`src/rtl/mem_access_unit.sv`:
```
// mem_access_unit: turns CPU load/store requests into word transactions on a
// data RAM with one combinational read port and one synchronous write port.
// Loads are lane-selected and extended; sub-word stores do read-modify-write.
module mem_access_unit #(
    parameter int ADDR_W = 32
) (
    input  logic              clk,
    input  logic              rst,
    input  logic              req_valid,
    input  logic [2:0]        req_op,
    input  logic [ADDR_W-1:0] req_addr,
    input  logic [31:0]       req_wdata,
    output logic              ready,
    output logic              done,
    output logic              err,
    output logic [31:0]       rdata,
    output logic              ram_we,
    output logic [ADDR_W-1:0] ram_addr,
    output logic [31:0]       ram_wdata,
    input  logic [31:0]       ram_rdata
);

    localparam logic [2:0] OP_LW  = 3'b000;
    localparam logic [2:0] OP_LH  = 3'b001;
    localparam logic [2:0] OP_LHU = 3'b010;
    localparam logic [2:0] OP_LB  = 3'b011;
    localparam logic [2:0] OP_LBU = 3'b100;
    localparam logic [2:0] OP_SW  = 3'b101;
    localparam logic [2:0] OP_SH  = 3'b110;
    localparam logic [2:0] OP_SB  = 3'b111;

    typedef enum logic [1:0] {
        S_IDLE,
        S_ACCESS,
        S_WRITE,
        S_DONE
    } state_t;

    state_t      r_state;
    logic [2:0]  r_op;
    logic [1:0]  r_lane;
    logic [15:0] r_wdata;
    logic        r_we;

    logic        w_misaligned;
    logic        w_is_load;
    logic [7:0]  w_byte;
    logic [15:0] w_half;
    logic [31:0] w_load;
    logic [31:0] w_merged;

    // The write strobe is masked by reset so a reset edge can never commit a write.
    assign ram_we    = r_we && !rst;
    assign w_is_load = (r_op == OP_LW) || (r_op == OP_LH) || (r_op == OP_LHU) ||
                       (r_op == OP_LB) || (r_op == OP_LBU);

    // Alignment of the incoming request: words need a 4-byte, halves a 2-byte boundary.
    always_comb begin
        w_misaligned = 1'b0;
        case (req_op)
            OP_LW, OP_SW:          w_misaligned = |req_addr[1:0];
            OP_LH, OP_LHU, OP_SH:  w_misaligned = req_addr[0];
            default:               w_misaligned = 1'b0;
        endcase
    end

    // Lane selection and sign/zero extension of the word currently read from RAM.
    always_comb begin
        w_byte = ram_rdata[{r_lane, 3'b000} +: 8];
        w_half = r_lane[1] ? ram_rdata[31:16] : ram_rdata[15:0];
        w_load = ram_rdata;
        case (r_op)
            OP_LH:   w_load = {{16{w_half[15]}}, w_half};
            OP_LHU:  w_load = {16'h0000, w_half};
            OP_LB:   w_load = {{24{w_byte[7]}}, w_byte};
            OP_LBU:  w_load = {24'h000000, w_byte};
            default: w_load = ram_rdata;
        endcase
    end

    // Read-modify-write merge: the fetched word with only the target lane replaced.
    always_comb begin
        w_merged = ram_rdata;
        if (r_op == OP_SB) begin
            w_merged[{r_lane, 3'b000} +: 8] = r_wdata[7:0];
        end else begin
            w_merged[{r_lane[1], 4'b0000} +: 16] = r_wdata;
        end
    end

    // Main controller: all outputs are registered and change only on state transitions.
    always_ff @(posedge clk) begin
        if (rst) begin
            r_state   <= S_IDLE;
            r_op      <= OP_LW;
            r_lane    <= 2'b00;
            r_wdata   <= 16'h0000;
            r_we      <= 1'b0;
            ready     <= 1'b1;
            done      <= 1'b0;
            err       <= 1'b0;
            rdata     <= 32'h0;
            ram_addr  <= '0;
            ram_wdata <= 32'h0;
        end else begin
            case (r_state)
                S_IDLE: begin
                    if (req_valid) begin
                        r_op    <= req_op;
                        r_lane  <= req_addr[1:0];
                        r_wdata <= req_wdata[15:0];
                        rdata   <= 32'h0;
                        ready   <= 1'b0;
                        if (w_misaligned) begin
                            err     <= 1'b1;
                            done    <= 1'b1;
                            r_state <= S_DONE;
                        end else begin
                            err      <= 1'b0;
                            ram_addr <= {req_addr[ADDR_W-1:2], 2'b00};
                            r_state  <= S_ACCESS;
                            if (req_op == OP_SW) begin
                                r_we      <= 1'b1;
                                ram_wdata <= req_wdata;
                            end
                        end
                    end
                end
                S_ACCESS: begin
                    if (w_is_load || (r_op == OP_SW)) begin
                        if (w_is_load) begin
                            rdata <= w_load;
                        end
                        r_we    <= 1'b0;
                        done    <= 1'b1;
                        r_state <= S_DONE;
                    end else begin
                        // The merged word is captured here so the RAM read need not be held.
                        ram_wdata <= w_merged;
                        r_we      <= 1'b1;
                        r_state   <= S_WRITE;
                    end
                end
                S_WRITE: begin
                    r_we    <= 1'b0;
                    done    <= 1'b1;
                    r_state <= S_DONE;
                end
                S_DONE: begin
                    done    <= 1'b0;
                    ready   <= 1'b1;
                    r_state <= S_IDLE;
                end
                default: begin
                    r_we    <= 1'b0;
                    done    <= 1'b0;
                    ready   <= 1'b1;
                    r_state <= S_IDLE;
                end
            endcase
        end
    end

endmodule

```
`config.mk`:
```
export PLATFORM = asap7
export DESIGN_NAME = mem_access_unit
export DESIGN_NICKNAME = d
export VERILOG_FILES = /design/src/rtl/mem_access_unit.sv
export SDC_FILE = /design/constraint.sdc
export NUM_CORES = 1
export LEC_CHECK = 0
export ABC_AREA = 1
export BUFFER_PORTS_ARGS = -buffer_cell BUFx4_ASAP7_75t_R
export CELL_PAD_IN_SITES_DETAIL_PLACEMENT = 0
export CELL_PAD_IN_SITES_GLOBAL_PLACEMENT = 1
export CORE_MARGIN = 3
export CORE_UTILIZATION = 40
export CORNER = BC
export DETAILED_ROUTE_END_ITERATION = 12
export PLACE_DENSITY_LB_ADDON = 0.1
export SYNTH_ARGS = -nofsm -noshare
export SYNTH_HDL_FRONTEND = slang
export SYNTH_SLANG_ARGS = --single-unit
```
`constraint.sdc`:
```
# times in ps, capacitances in fF
create_clock -name clk -period 390 [get_ports clk]
set_clock_uncertainty 5 [all_clocks]
set_input_delay 0 -clock clk [delete_from_list [all_inputs] [get_ports clk]]
set_output_delay 0 -clock clk [all_outputs]
set_load 2 [all_outputs]
```
`asap7_excerpts/config.mk`:
```
# Excerpt of asap7/config.mk
# The design's config.mk overrides what is set with ?=.
export DONT_USE_CELLS          = *x1p*_ASAP7* *xp*_ASAP7*
export DONT_USE_CELLS          += SDF* ICG*
export IO_PLACER_H             ?= M4
export IO_PLACER_V             ?= M5
export PLACE_DENSITY ?= 0.60
export MIN_ROUTING_LAYER       ?= M2
export MIN_CLK_ROUTING_LAYER   ?= M4
export MAX_ROUTING_LAYER       ?= M7
```
`asap7_excerpts/tech.lef`:
```
# Excerpt of asap7/lef/asap7_tech_1x_201209.lef
LAYER M1
  TYPE ROUTING ;
  DIRECTION VERTICAL ;
  PITCH 0.036 ;
  WIDTH 0.018 ;
END M1
LAYER M2
  TYPE ROUTING ;
  DIRECTION HORIZONTAL ;
  WIDTH 0.018 ;
  PITCH 0.045 0.036 ;
END M2
LAYER M3
  TYPE ROUTING ;
  DIRECTION VERTICAL ;
  PITCH 0.036 ;
  WIDTH 0.018 ;
END M3
LAYER M4
  TYPE ROUTING ;
  DIRECTION HORIZONTAL ;
  PITCH 0.048 ;
  WIDTH 0.024 ;
END M4
LAYER M5
  TYPE ROUTING ;
  DIRECTION VERTICAL ;
  PITCH 0.048 ;
  WIDTH 0.024 ;
END M5
LAYER M6
  TYPE ROUTING ;
  DIRECTION HORIZONTAL ;
  PITCH 0.064 ;
  WIDTH 0.032 ;
END M6
LAYER M7
  TYPE ROUTING ;
  DIRECTION VERTICAL ;
  PITCH 0.064 ;
  WIDTH 0.032 ;
  TYPE ROUTING ;
  DIRECTION VERTICAL ;
END M7
# Excerpt of asap7/lef/asap7sc7p5t_28_R_1x_220121a.lef
SITE asap7sc7p5t
  CLASS CORE ;
  SIZE 0.054 BY 0.270 ;
END asap7sc7p5t
```
`asap7_excerpts/setRC.tcl`:
```
# Excerpt of asap7/setRC.tcl
# Resistance in kohm and capacitance in fF, per um of wire. Final timing uses extracted values instead.
set_layer_rc -layer M2 -resistance 4.62311E-02 -capacitance 1.84542E-01
set_layer_rc -layer M3 -resistance 3.63251E-02 -capacitance 1.53955E-01
set_layer_rc -layer M4 -resistance 2.03083E-02 -capacitance 1.89434E-01
set_layer_rc -layer M5 -resistance 1.93005E-02 -capacitance 1.71593E-01
set_layer_rc -layer M6 -resistance 1.18619E-02 -capacitance 1.76146E-01
set_layer_rc -layer M7 -resistance 1.25311E-02 -capacitance 1.47030E-01
set_wire_rc -signal -resistance 3.23151E-02 -capacitance 1.73323E-01
set_wire_rc -clock -resistance 5.13971E-02 -capacitance 1.44549E-01
```
`asap7_excerpts/cells.lib`:
```
/* Parts of the Liberty data used for synthesis and timing (excerpt, values as in the source).
   Cells: for some kinds of gate, the type with the most instances after synthesis (run 1). Some
   cells of the worst setup path after layout (run 1) are included. Some of that path's arcs have
   their delay table, in full. Units and nominal conditions, the same in each file, are given once.
   Everything else is left out. */
/* asap7/lib/NLDM/asap7sc7p5t_AO_RVT_FF_nldm_211120.lib.gz */
library (asap7sc7p5t_AO_RVT_FF_nldm_211120) {
  delay_model : table_lookup;
  capacitive_load_unit (1,ff);
  leakage_power_unit : "1pW";
  time_unit : "1ps";
  voltage_unit : "1V";
  nom_temperature : 0;
  nom_voltage : 0.77;
  operating_conditions (PVT_0P77V_0C) {
    process : 1;
    temperature : 0;
    voltage : 0.77;
  }
  lu_table_template (delay_template_7x7_x1) {
    variable_1 : input_net_transition;
    variable_2 : total_output_net_capacitance;
  }
  cell (AOI21x1_ASAP7_75t_R) {
    area : 0.11664;
    leakage_power () {
      value : 80.7926;
    }
    pin (Y) {
      direction : output;
      function : "(!A1 * !B) + (!A2 * !B)";
      timing () {
        related_pin : "A1";
        timing_sense : negative_unate;
        timing_type : combinational;
        cell_fall (delay_template_7x7_x1) {
          index_1 ("5, 10, 20, 40, 80, 160, 320");
          index_2 ("0.36, 0.72, 1.44, 2.88, 5.76, 11.52, 23.04");
          values ( \
            "5.51302, 6.27538, 7.81533, 10.717, 16.4825, 28.006, 50.8797", \
            "6.77372, 7.69023, 9.24866, 12.1756, 17.986, 29.4438, 52.3248", \
            "8.44254, 9.59539, 11.6772, 15.1407, 21.0177, 32.4802, 55.4342", \
            "10.4824, 11.9973, 14.7353, 19.315, 26.7816, 38.7361, 61.7303", \
            "13.1093, 15.0136, 18.5546, 24.4104, 34.1951, 49.7309, 74.2689", \
            "16.2209, 18.8144, 23.2146, 30.9291, 43.7946, 63.9627, 95.6894", \
            "19.7663, 23.1971, 29.0165, 39.1292, 55.4806, 82.2676, 123.431" \
          );
        }
      }
    }
    pin (A1) {
      direction : input;
      capacitance : 1.23979;
    }
    pin (A2) {
      direction : input;
      capacitance : 1.08977;
    }
    pin (B) {
      direction : input;
      capacitance : 1.24162;
    }
  }
}
/* asap7/lib/NLDM/asap7sc7p5t_INVBUF_RVT_FF_nldm_220122.lib.gz */
library (asap7sc7p5t_INVBUF_RVT_FF_nldm_211120) {
  lu_table_template (delay_template_7x7_x1) {
    variable_1 : input_net_transition;
    variable_2 : total_output_net_capacitance;
  }
  cell (BUFx2_ASAP7_75t_R) {
    area : 0.0729;
    pin (Y) {
      direction : output;
      function : "A";
      timing () {
        related_pin : "A";
        timing_sense : positive_unate;
        timing_type : combinational;
        cell_rise (delay_template_7x7_x1) {
          index_1 ("5, 10, 20, 40, 80, 160, 320");
          index_2 ("1.44, 2.88, 5.76, 11.52, 23.04, 46.08, 92.16");
          values ( \
            "12.833, 15.1458, 19.2469, 27.0069, 42.2618, 72.6543, 133.354", \
            "14.375, 16.6819, 20.7855, 28.5441, 43.7948, 74.1835, 134.892", \
            "17.1077, 19.4002, 23.4934, 31.2509, 46.5124, 76.8973, 137.61", \
            "20.8177, 23.184, 27.2907, 35.1222, 50.3904, 80.7705, 141.482", \
            "25.6039, 28.1015, 32.3042, 40.0777, 55.4388, 85.8452, 146.558", \
            "31.6728, 34.398, 38.8072, 46.5747, 61.8341, 92.0182, 152.527", \
            "38.4882, 41.6179, 46.4592, 54.3858, 69.8277, 100.137, 160.306" \
          );
        }
      }
    }
    pin (A) {
      direction : input;
      capacitance : 0.577042;
    }
  }
  cell (INVx1_ASAP7_75t_R) {
    area : 0.04374;
    leakage_power () {
      value : 32.6162;
    }
    pin (Y) {
      direction : output;
      function : "!A";
    }
    pin (A) {
      direction : input;
      capacitance : 0.683716;
    }
  }
}
/* asap7/lib/NLDM/asap7sc7p5t_SIMPLE_RVT_FF_nldm_211120.lib.gz */
library (asap7sc7p5t_SIMPLE_RVT_FF_nldm_250407) {
  cell (NOR2x1_ASAP7_75t_R) {
    area : 0.08748;
    cell_leakage_power : 45.8729;
    leakage_power () {
      value : 45.8729;
    }
    pin (Y) {
      direction : output;
      function : "(!A * !B)";
    }
    pin (A) {
      direction : input;
      capacitance : 1.08944;
    }
    pin (B) {
      direction : input;
      capacitance : 1.10419;
    }
  }
}
/* asap7/lib/NLDM/asap7sc7p5t_SEQ_RVT_FF_nldm_220123.lib */
library (asap7sc7p5t_SEQ_RVT_FF_nldm_220123) {
  cell (DFFHQNx1_ASAP7_75t_R) {
    area : 0.2916;
    leakage_power () {
      value : 150.698;
    }
    pin (QN) {
      direction : output;
      function : "IQN";
    }
    pin (CLK) {
      direction : input;
      capacitance : 0.52201;
    }
    pin (D) {
      direction : input;
      capacitance : 0.62135;
    }
    ff (IQN,IQNN) {
      clocked_on : "CLK";
      next_state : "!D";
    }
  }
}
```
== Cells and area after synthesis (run 1), for the excerpt's cell types ==
Cells by type
  INVx1: number 226, total area 9.885 um2
  AOI21x1: number 165, total area 19.246 um2
  NOR2x1: number 126, total area 11.022 um2
  DFFHQNx1: number 121, total area 35.284 um2
  BUFx2: number 70, total area 5.103 um2
  types not in the excerpt (20): number 491, total area 49.951 um2
  total: number 1199, total area 130.491 um2

== Cell delays on the worst setup path of the routed design (run 1) ==
Extracted parasitics: loads include the wires, and delays are computed at the effective capacitance, not at the whole load.
Start of the path
  path type: reg-to-reg
  launch clock arrival: 63.2 ps
Arcs
  DFFHQNx2: arc CLK->QN, transitions rise->rise, input wire delay 0.0 ps, slew at the input 12.4 ps, load 9.62 fF, arc delay 57.8 ps
  BUFx3: arc A->Y, transitions rise->rise, input wire delay 1.0 ps, slew at the input 42.1 ps, load 53.89 fF, arc delay 57.1 ps
  NOR2x1: arc A->Y, transitions rise->fall, input wire delay 16.3 ps, slew at the input 131.5 ps, load 9.52 fF, arc delay 59.8 ps
  NAND2x1: arc B->Y, transitions fall->rise, input wire delay 0.5 ps, slew at the input 79.8 ps, load 0.96 fF, arc delay 19.8 ps
  AO21x1: arc A2->Y, transitions rise->rise, input wire delay 0.1 ps, slew at the input 21.8 ps, load 1.58 fF, arc delay 18.8 ps
  AOI21x1: arc A1->Y, transitions rise->fall, input wire delay 0.2 ps, slew at the input 13.0 ps, load 0.68 fF, arc delay 8.2 ps
  BUFx2: arc A->Y, transitions fall->fall, input wire delay 0.1 ps, slew at the input 10.3 ps, load 1.46 fF, arc delay 15.1 ps
  NAND3x1: arc C->Y, transitions fall->rise, input wire delay 0.2 ps, slew at the input 7.1 ps, load 0.64 fF, arc delay 11.3 ps
  BUFx2: arc A->Y, transitions rise->rise, input wire delay 0.0 ps, slew at the input 27.8 ps, load 1.32 fF, arc delay 18.3 ps
  AOI21x1: arc A2->Y, transitions rise->fall, input wire delay 0.2 ps, slew at the input 7.8 ps, load 0.67 fF, arc delay 6.4 ps
At the end point
  data arrival time: 354.4 ps
  data required time: 441.1 ps
  slack: 86.6 ps

==> qor.yml, run 1 <==
fin_crit_sh: 0.778
post-cts-setup-buffers: 0
wl_per_cell_um: 2.27
critPathMaxFanout: 57
p_leak_nw: 112
period_needed_ps: 303
synth_warnings: 1
area_growth_pct: 39.6
fillCellCount: 1920
worstSetupStartpoint: "r_lane[1]"
setup-tns-final_ps: 0
hold-worst-slack_ps: 2.21
cts_tree: "built"
netlist_area_um2: 130
cts.sinks: 121
finalHoldViolCount: 0
drv_cap: 0
drive_gt1_frac: 0.435
grt_overflow: 0
synth_seq_area_share: 0.270
drtIter0Drc: 144
first_global_vias: 11000
reg2reg_from: "r_lane[1]"
cts_buffer_depth: 2
final_area_um2: 182
placed_area_um2: 149
yosys.area.top_type_share: 0.270
synth_cell_types: 25
critPathKind: "reg2reg"
vias_per_cell: 6.35
die_area_um2: 579
cp.required_ps: 441
cts_root_buffer: "BUFx4"
wirelength_um: 4220
hold_start: "ram_rdata[26]"
startpoint_type: "flop"
track_usage: 0.0859
setup_viol: 0
grt_max_degree: 62
num_rows: 66
power_density_mw_per_mm2: 10500
clk_latency_ps: 64
first_pass_iters: 3
worstMarginPinSlew_ps: 252
report.final.slew_viol_count: 0
gp_congestion: 0.568
syn_avg_cell_area_um2: 0.109
ys_seq_elements: 121
rsz0062_at_grt: "false"
hpwl_um: 3120
initial_core_util: 0.406
critPathArrivalTime_ps: 354
core_area_um2: 321
relSlewSlack: 0.211
drtAntennaViolNets: 0
cts_hold_buffers: 299
htree_levels: 4
cts_made_buffers: 17
clkTransAtPathRegs_ps: 12
outcome: "completed"
wl_m4_um: 388
synth_area_leaders: "DFFHQNx1 (27%), AOI21x1 (15%), NOR2x1 (8.4%), OAI21x1 (7.8%), INVx1 (7.6%)"
die_height_um: 24.1
vias: 11800
yosysTopAreaCell: "DFFHQNx1"
syn_inst: 1199
wl_m3_um: 2000
fp.dieW_um: 24.1
worst_ir_drop_vdd_mv: 3.48
m2_length_um: 1630
fmax_ghz: 3.30
io_buffers: 199
cts-resized-gates: 0
ios: 202
grt_pass1_wl_um: 6180
worst_setup_path_end_kind: "flop"
nNetsFinal: 1816
num_antenna_cells: 0
hold_class: "in2reg"
drc: 0
[metrics by stage]
step                cells  setup slack [ps]  power (mW)   util
floorplan            1200               174        1.08      -
global placement     1457              96.6        1.22  0.465
detailed placement   1457              91.0        1.22  0.465
CTS                  1788              92.7        1.90  0.551
global route         1859              78.3        1.97  0.567
finish               1859              86.6        1.91  0.567
[cells in the final DEF, fill, tap and decap left out, types with 35 or more instances in the layout]
cell type,count
INVx1,226
BUFx4,200
AO21x1,106
DFFHQNx1,120
BUFx2,371
OAI21x1,87
AOI21x1,165
AND2x2,35
OA21x2,86
NAND2x1,102
NOR2x1,125
[report_power, final]
part	switching [mW]	total [mW]	leakage, nW	internal, mW
clock network	0.234	0.595	5.28	0.361
logic	0.409	0.749	87.1	0.340
registers	0.0286	0.563	19.8	0.535
total	0.672	1.91	112	1.23
[per-layer routing]
layer | part of all wire | track usage | vias up
M5 | 0.049 | 0.0316 | 0
M1 | - | - | 4805
M6 | 0 | 0 | 0
M7 | 0 | 0 | -
M3 | 0.47 | 0.170 | 545
M4 | 0.092 | 0.0352 | 131
M2 | 0.39 | 0.182 | 6317
[final cells by class]
| type | count | area, µm² | area share |
|---|---|---|---|
| well taps | 132 | 3.85 | 0.0211 |
| clock buffers | 23 | 4.78 | 0.0262 |
| repair buffers | 588 | 49.2 | 0.270 |
| clock inverters | 9 | 1.11 | 0.00608 |
| flip-flops and latches | 121 | 35.3 | 0.194 |
| tie cells | 2 | 0.0875 | 0.000480 |
| multi-input cells | 755 | 77.8 | 0.427 |
| inverters | 229 | 10.1 | 0.0554 |
[cells by family (layout without fill, tap and decap cells)]
logic type | Yosys count | count (layout) | share of synthesized area
other cells | 1 | 2 | 0.000335
simple gates | 307 | 307 | 0.227
flops | 121 | 121 | 0.270
buf+inv | 322 | 849 | 0.134
compound gates | 448 | 448 | 0.368
[cells in the mapped netlist, drive strengths merged]
cell type    n
NAND3       34
AOI211       2
OA21        86
DFFHQN     121
BUF         93
NAND2      104
OA211        1
OAI21       87
AOI21      165
AO21       106
OAI22        1
AND2        35
NOR3         2
AND3         4
NOR2       128
INV        229
TIELO        1
[sequential cells by signal, indices dropped and copies added, names as in the netlist, 2 cells and up]
signal / cells
r_lane: 2
r_op: 3
r_state: 2
r_wdata: 16
ram_addr: 30
ram_wdata: 32
rdata: 32
[final timing paths]
path,endpoint,slack [ps],depth (start not counted)
max,ram_wdata[21],87,9
min,rdata[26],2,7
max reg2reg,ram_wdata[21],87,9
min reg2reg,done,32,1
[worst max-delay path, cell delays in order (launching register included)]
cell and delay, ps:
DFFHQNx2 58, BUFx3 57, NOR2x1 60, NAND2x1 20, AO21x1 19, AOI21x1 8
BUFx2 15, NAND3x1 11, BUFx2 18, AOI21x1 6
(Power assumes the default switching activity.)
==> run 2, diff against run 1 <==
--- a/config.mk
+++ b/config.mk
@@ -5,7 +5,7 @@
 export SDC_FILE = /design/constraint.sdc
 export NUM_CORES = 1
 export LEC_CHECK = 0
-export ABC_AREA = 1
+export ABC_AREA = 0
 export BUFFER_PORTS_ARGS = -buffer_cell BUFx4_ASAP7_75t_R
 export CELL_PAD_IN_SITES_DETAIL_PLACEMENT = 0
 export CELL_PAD_IN_SITES_GLOBAL_PLACEMENT = 1
==> constraint.sdc (replaced) <==
# times in ps, capacitances in fF
create_clock -name clk -period 315 [get_ports clk]
set_clock_uncertainty 5 [all_clocks]
set_input_delay 0 -clock clk [delete_from_list [all_inputs] [get_ports clk]]
set_output_delay 0 -clock clk [all_outputs]
set_load 2 [all_outputs]
==> qor.yml, run 2 <==
ys_seq_elements: 121
yosysTopAreaCell: "DFFHQNx1"
worst_ir_drop_vdd_mv: 6.23
gp_congestion: 0.576
fin_util: 0.641
p_leak_nw: 96.3
dp_slack_ps: 57.2
num_antenna_cells: 0
fmax_ghz: 3.61
die_area_um2: 451
power_density_mw_per_mm2: 14600
setup_viol: 0
hpwl_um: 2360
drive_gt1_frac: 0.611
track_usage: 0.0819
synth_area_leaders: "DFFHQNx1 (38%), OA211x2 (10%), AO21x1 (5.4%), INVx1 (5.2%), NAND2x1 (5.1%)"
p_seq_frac: 0.328
cp.required_ps: 362
crit_top_cell: "BUFx2"
cts_made_buffers: 17
crit_buf_inv: 3
yosys.area.top_type_share: 0.380
grt_overflow: 0
ios: 202
synth_ff_type: "DFFHQNx1"
die_height_um: 21.2
fp.dieW_um: 21.2
cts.sinks: 121
clk_latency_ps: 62
wirelength_um: 3340
clkPwrFrac: 0.376
syn_inst: 750
p_int_mw: 1.51
yosysMostFrequentCell: "DFFHQNx1"
final_cell_mix: "BUFx2 (358), BUFx4 (200), DFFHQNx1 (121), INVx1 (110), OA211x2 (83)"
synth_warnings: 1
swShare: 0.282
wl_per_cell_um: 2.39
final_area_um2: 144
cts_buffer_depth: 2
outcome: "completed"
crit_path_max_incr_delay_ps: 58
finalHoldViolCount: 0
num_rows: 55
grt_max_degree: 97
cpMaxStageDelayCell: "DFFHQNx1"
syn_avg_cell_area_um2: 0.124
fin_ws_ps: 37.8
comb_power_share: 0.296
reg_top3: "ram_wdata x32, rdata x32, ram_addr x30"
fin_total_pwr_mw: 2.11
worstMarginPinSlew_ps: 177
setup-tns-final_ps: 0
post-cts-setup-buffers: 0
rsz0062_at_grt: "false"
placed_area_um2: 112
synthArstFlopShare: 0
io_buffers: 199
critPathKind: "reg2reg"
final_common_cell: "BUFx2"
relSlewSlack: 0.446
first_pass_iters: 4
synth_cell_types: 38
drtAntennaViolNets: 0
report.final.slew_viol_count: 0
clkTransAtPathRegs_ps: 12
critPathArrivalTime_ps: 324
period_needed_ps: 277
hold_class: "in2reg"
core_area_um2: 225
drc: 0
htree_levels: 4
initial_core_util: 0.412
cts_root_buffer: "BUFx4"
startpoint_type: "flop"
vias: 9440
grt_pass1_wl_um: 4660
worst_setup_path_end_kind: "flop"
vias_per_cell: 6.77
cts_tree: "built"
fin_crit_sh: 0.880
drtIter0Drc: 257
first_global_vias: 8383
power_switching_uw: 593
crit_chain: "INVx1 -> AO21x1 -> OA211x2 -> OR4x1 -> BUFx2 -> NAND2x1 -> BUFx2"
synth_seq_area_share: 0.380
cp_top_family: "compound AO/OA/AOI/OAI gates"
drv_cap: 0
nNetsFinal: 1373
critPathMaxFanout: 16
ys_top_cells_by_count: "DFFHQNx1 (121), INVx1 (111), OA211x2 (83), AO21x1 (57), NAND2x1 (54)"
netlist_area_um2: 92.8
area_growth_pct: 55.6
[run 2: cell count changes in the layout (fill, tap and decap cells not counted), sizes merged, moves of 21 or more]
cell,change
AO21,-47
AO22,+21
AO32,+33
AOI21,-154
INV,-116
NAND2,-49
NAND3,-34
NOR2,-99
OA21,-47
OA211,+82
OAI21,-85
OR3,+44
[run 2: power groups by stage]
stage / registers (mW) / logic (mW) / clock network [mW]
global placement: 0.710 / 0.489 / 0
finish: 0.692 / 0.623 / 0.792
detailed placement: 0.710 / 0.492 / 0
global route: 0.694 / 0.648 / 0.815
CTS: 0.692 / 0.573 / 0.797
floorplan: 0.693 / 0.371 / 0
[run 2: kinds of logic (layout without fill, tap and decap cells)]
group	count (synthesis)	count (layout)	synth area share
AOI/OAI and AO/OA	275	275	0.339
buffers and inverters	179	712	0.111
and+or+nand+nor	171	171	0.165
DFF	121	121	0.380
xor gates and xnor gates	2	2	0.00346
adders and majority gates	1	1	0.00141
other	1	2	0.000471
[run 2: through the flow]
step / hold WS (ps) / std cells
floorplan: 2.15 / 751
detailed placement: 21.6 / 1004
finish: 2.58 / 1394
CTS: -33.9 / 1244
global placement: 21.8 / 1004
global route: 0.221 / 1394
[run 2: tightest hold or removal path, delay by kind of cell]
| family | cells | cell delay (ps) |
|---|---|---|
| compound gates | 1 | 23 |
| buf+inv | 4 | 50 |
| simple gates | 1 | 7 |
[run 2: cell type report]
| cell class | count | area, µm² |
|---|---|---|
| clock buffer | 24 | 5.47 |
| tap | 110 | 3.21 |
| inverter | 113 | 5.00 |
| timing repair buffer | 567 | 47.5 |
| sequential | 121 | 35.3 |
| tie | 2 | 0.0875 |
| clock inverter | 8 | 0.773 |
| fill | 1256 | 80.9 |
| multi-input combinational | 449 | 47.1 |
[run 2: per-layer routing]
metal / vias up / track usage / share of wire / wire length (µm)
M1: 3675 / - / - / -
M2: 5069 / 0.151 / 0.34 / 1120
M3: 539 / 0.168 / 0.49 / 1640
M4: 157 / 0.0381 / 0.097 / 322
M5: 0 / 0.0428 / 0.077 / 256
M6: 0 / 0 / 0 / 0
M7: - / 0 / 0 / 0
[run 2: final timing paths]
kind                                start      endpoint  slack [ps]  cells after the start
worst max-delay path            r_lane[1]  ram_wdata[7]          38                      7
worst min-delay path            req_op[1]       r_op[1]           3                      6
worst max register to register  r_lane[1]  ram_wdata[7]          38                      7
worst min register to register      ready         ready          30                      1
[run 2: what timing repair did]
item,in CTS,in global routing
hold buffers,208,150
hold endpoints to repair,120,74
resized for setup,0,0
==> run 3, diff against run 2 <==
==> constraint.sdc (replaced) <==
# times in ps, capacitances in fF
create_clock -name clk -period 315 [get_ports clk]
set_clock_uncertainty 5 [all_clocks]
set_input_delay 63 -clock clk [delete_from_list [all_inputs] [get_ports clk]]
set_output_delay 63 -clock clk [all_outputs]
set_load 2 [all_outputs]
==> qor.yml, run 3 (synthesis gave the netlist of run 2 again) <==
outcome: "completed"
critPathMaxFanout: 28
track_usage: 0.0770
wirelength_um: 2970
worstMarginPinSlew_ps: 98.5
clkPwrFrac: 0.367
clk_latency_ps: 63
num_antenna_cells: 0
die_area_um2: 451
cp.required_ps: 368
cpMaxStageDelayCell: "DFFHQNx1"
crit_path_max_incr_delay_ps: 66
rsz0062_at_grt: "false"
p_leak_nw: 77.0
drive_gt1_frac: 0.461
num_rows: 55
cts_made_buffers: 17
cts_root_buffer: "BUFx4"
htree_levels: 4
grt_pass1_wl_um: 4320
power_density_mw_per_mm2: 15900
fin_crit_sh: 0.857
reg_top3: "ram_wdata x32, rdata x32, ram_addr x30"
hold_class: "in2reg"
p_int_mw: 1.33
cts_hold_buffers: 0
reg2reg_setup_slack_ps: 45
drv_cap: 0
wl_per_cell_um: 2.87
setup_viol: 0
final_common_cell: "BUFx4"
die_height_um: 21.2
cts-resized-gates: 0
period_needed_ps: 270
power_switching_uw: 539
cts_tree: "built"
post-cts-setup-buffers: 0
crit_buf_inv: 2
ios: 202
report.final.slew_viol_count: 0
critPathArrivalTime_ps: 323
fin_util: 0.522
clkTransAtPathRegs_ps: 12
drtAntennaViolNets: 0
first_global_vias: 7263
vias: 7763
worst_ir_drop_vdd_mv: 4.34
finalHoldViolCount: 0
swShare: 0.288
fmax_ghz: 3.70
drc: 0
setup-tns-final_ps: 0
vias_per_cell: 7.49
critPathKind: "reg2reg"
cts_buffer_depth: 2
nNetsFinal: 1017
drtIter0Drc: 240
worst_setup_path_end_kind: "flop"
core_area_um2: 225
area_growth_pct: 26.7
dp.cells: 1006
comb_power_share: 0.264
final_cell_mix: "BUFx4 (200), DFFHQNx1 (121), INVx1 (110), OA211x2 (83), AO21x1 (57)"
initial_core_util: 0.412
final_cells: 1037
p_seq_frac: 0.369
relSlewSlack: 0.692
hpwl_um: 2390
fp.dieW_um: 21.2
startpoint_type: "flop"
cp_top_family: "simple AND/OR/NAND/NOR gates"
cts.sinks: 121
first_pass_iters: 4
crit_chain: "NOR2x2 -> INVx1 -> OA22x2 -> OR2x2 -> BUFx6f -> NOR2x1 -> AO32x1"
grt_max_degree: 52
grt_overflow: 0
io_buffers: 199
gp_congestion: 0.567
-- run 3: changes by cell type in the layout (fill, tap and decap cells not counted) --
cell,delta
INVx6,-2
BUFx2,-357
BUFx12,+2
BUFx3,+2
BUFx24,-3
INVx5,+1
-- run 3: metal layers --
layer	wire length, µm	part of all wire	up-vias	track usage
M7	0	0	-	0
M6	0	0	0	0
M5	316	0.11	2	0.0520
M4	359	0.12	172	0.0416
M3	1320	0.44	538	0.144
M2	976	0.33	4089	0.143
M1	-	-	2962	-
-- run 3: area by class of cell --
class	count	area (µm²)
fill	1247	108
tie	2	0.0875
sequential	121	35.3
inverter	113	5.00
tap	110	3.21
clock buffer	24	4.69
timing repair buffer	211	21.5
clock inverter	7	0.642
multi-input combinational	449	47.1
-- run 3: worst min-delay path: cells and delay by family --
kind                   cells  cell delay (ps)
AOI/OAI and AO/OA          2               18
buffers and inverters      1               16
-- run 3: metrics by stage --
step	setup WS, ps	cell area, µm²	power (mW)	hold WS (ps)
2_1_floorplan	95.4	92.8	1.06	29.0
3_3_place_gp	42.8	112	1.20	30.0
3_5_place_dp	38.0	112	1.20	30.3
4_1_cts	51.9	118	1.88	18.8
5_1_grt	37.2	118	1.92	19.0
6_report	44.9	118	1.87	19.5
-- run 3: final timing paths --
| check | endpoint | depth (start not counted) | from |
|---|---|---|---|
| hold / removal | ram_wdata[29] | 3 | req_wdata[29] |
| hold reg to reg | ready | 1 | ready |
| setup reg to reg | ram_wdata[21] | 7 | r_op[1] |
| setup / recovery | ram_wdata[21] | 7 | r_op[1] |
-- run 3: power groups by stage --
stage | registers (mW) | logic, mW | clock network [mW]
4_1_cts | 0.691 | 0.496 | 0.692
6_report | 0.691 | 0.494 | 0.688
5_1_grt | 0.693 | 0.516 | 0.712
3_5_place_dp | 0.708 | 0.494 | 0
3_3_place_gp | 0.708 | 0.491 | 0
2_1_floorplan | 0.693 | 0.371 | 0
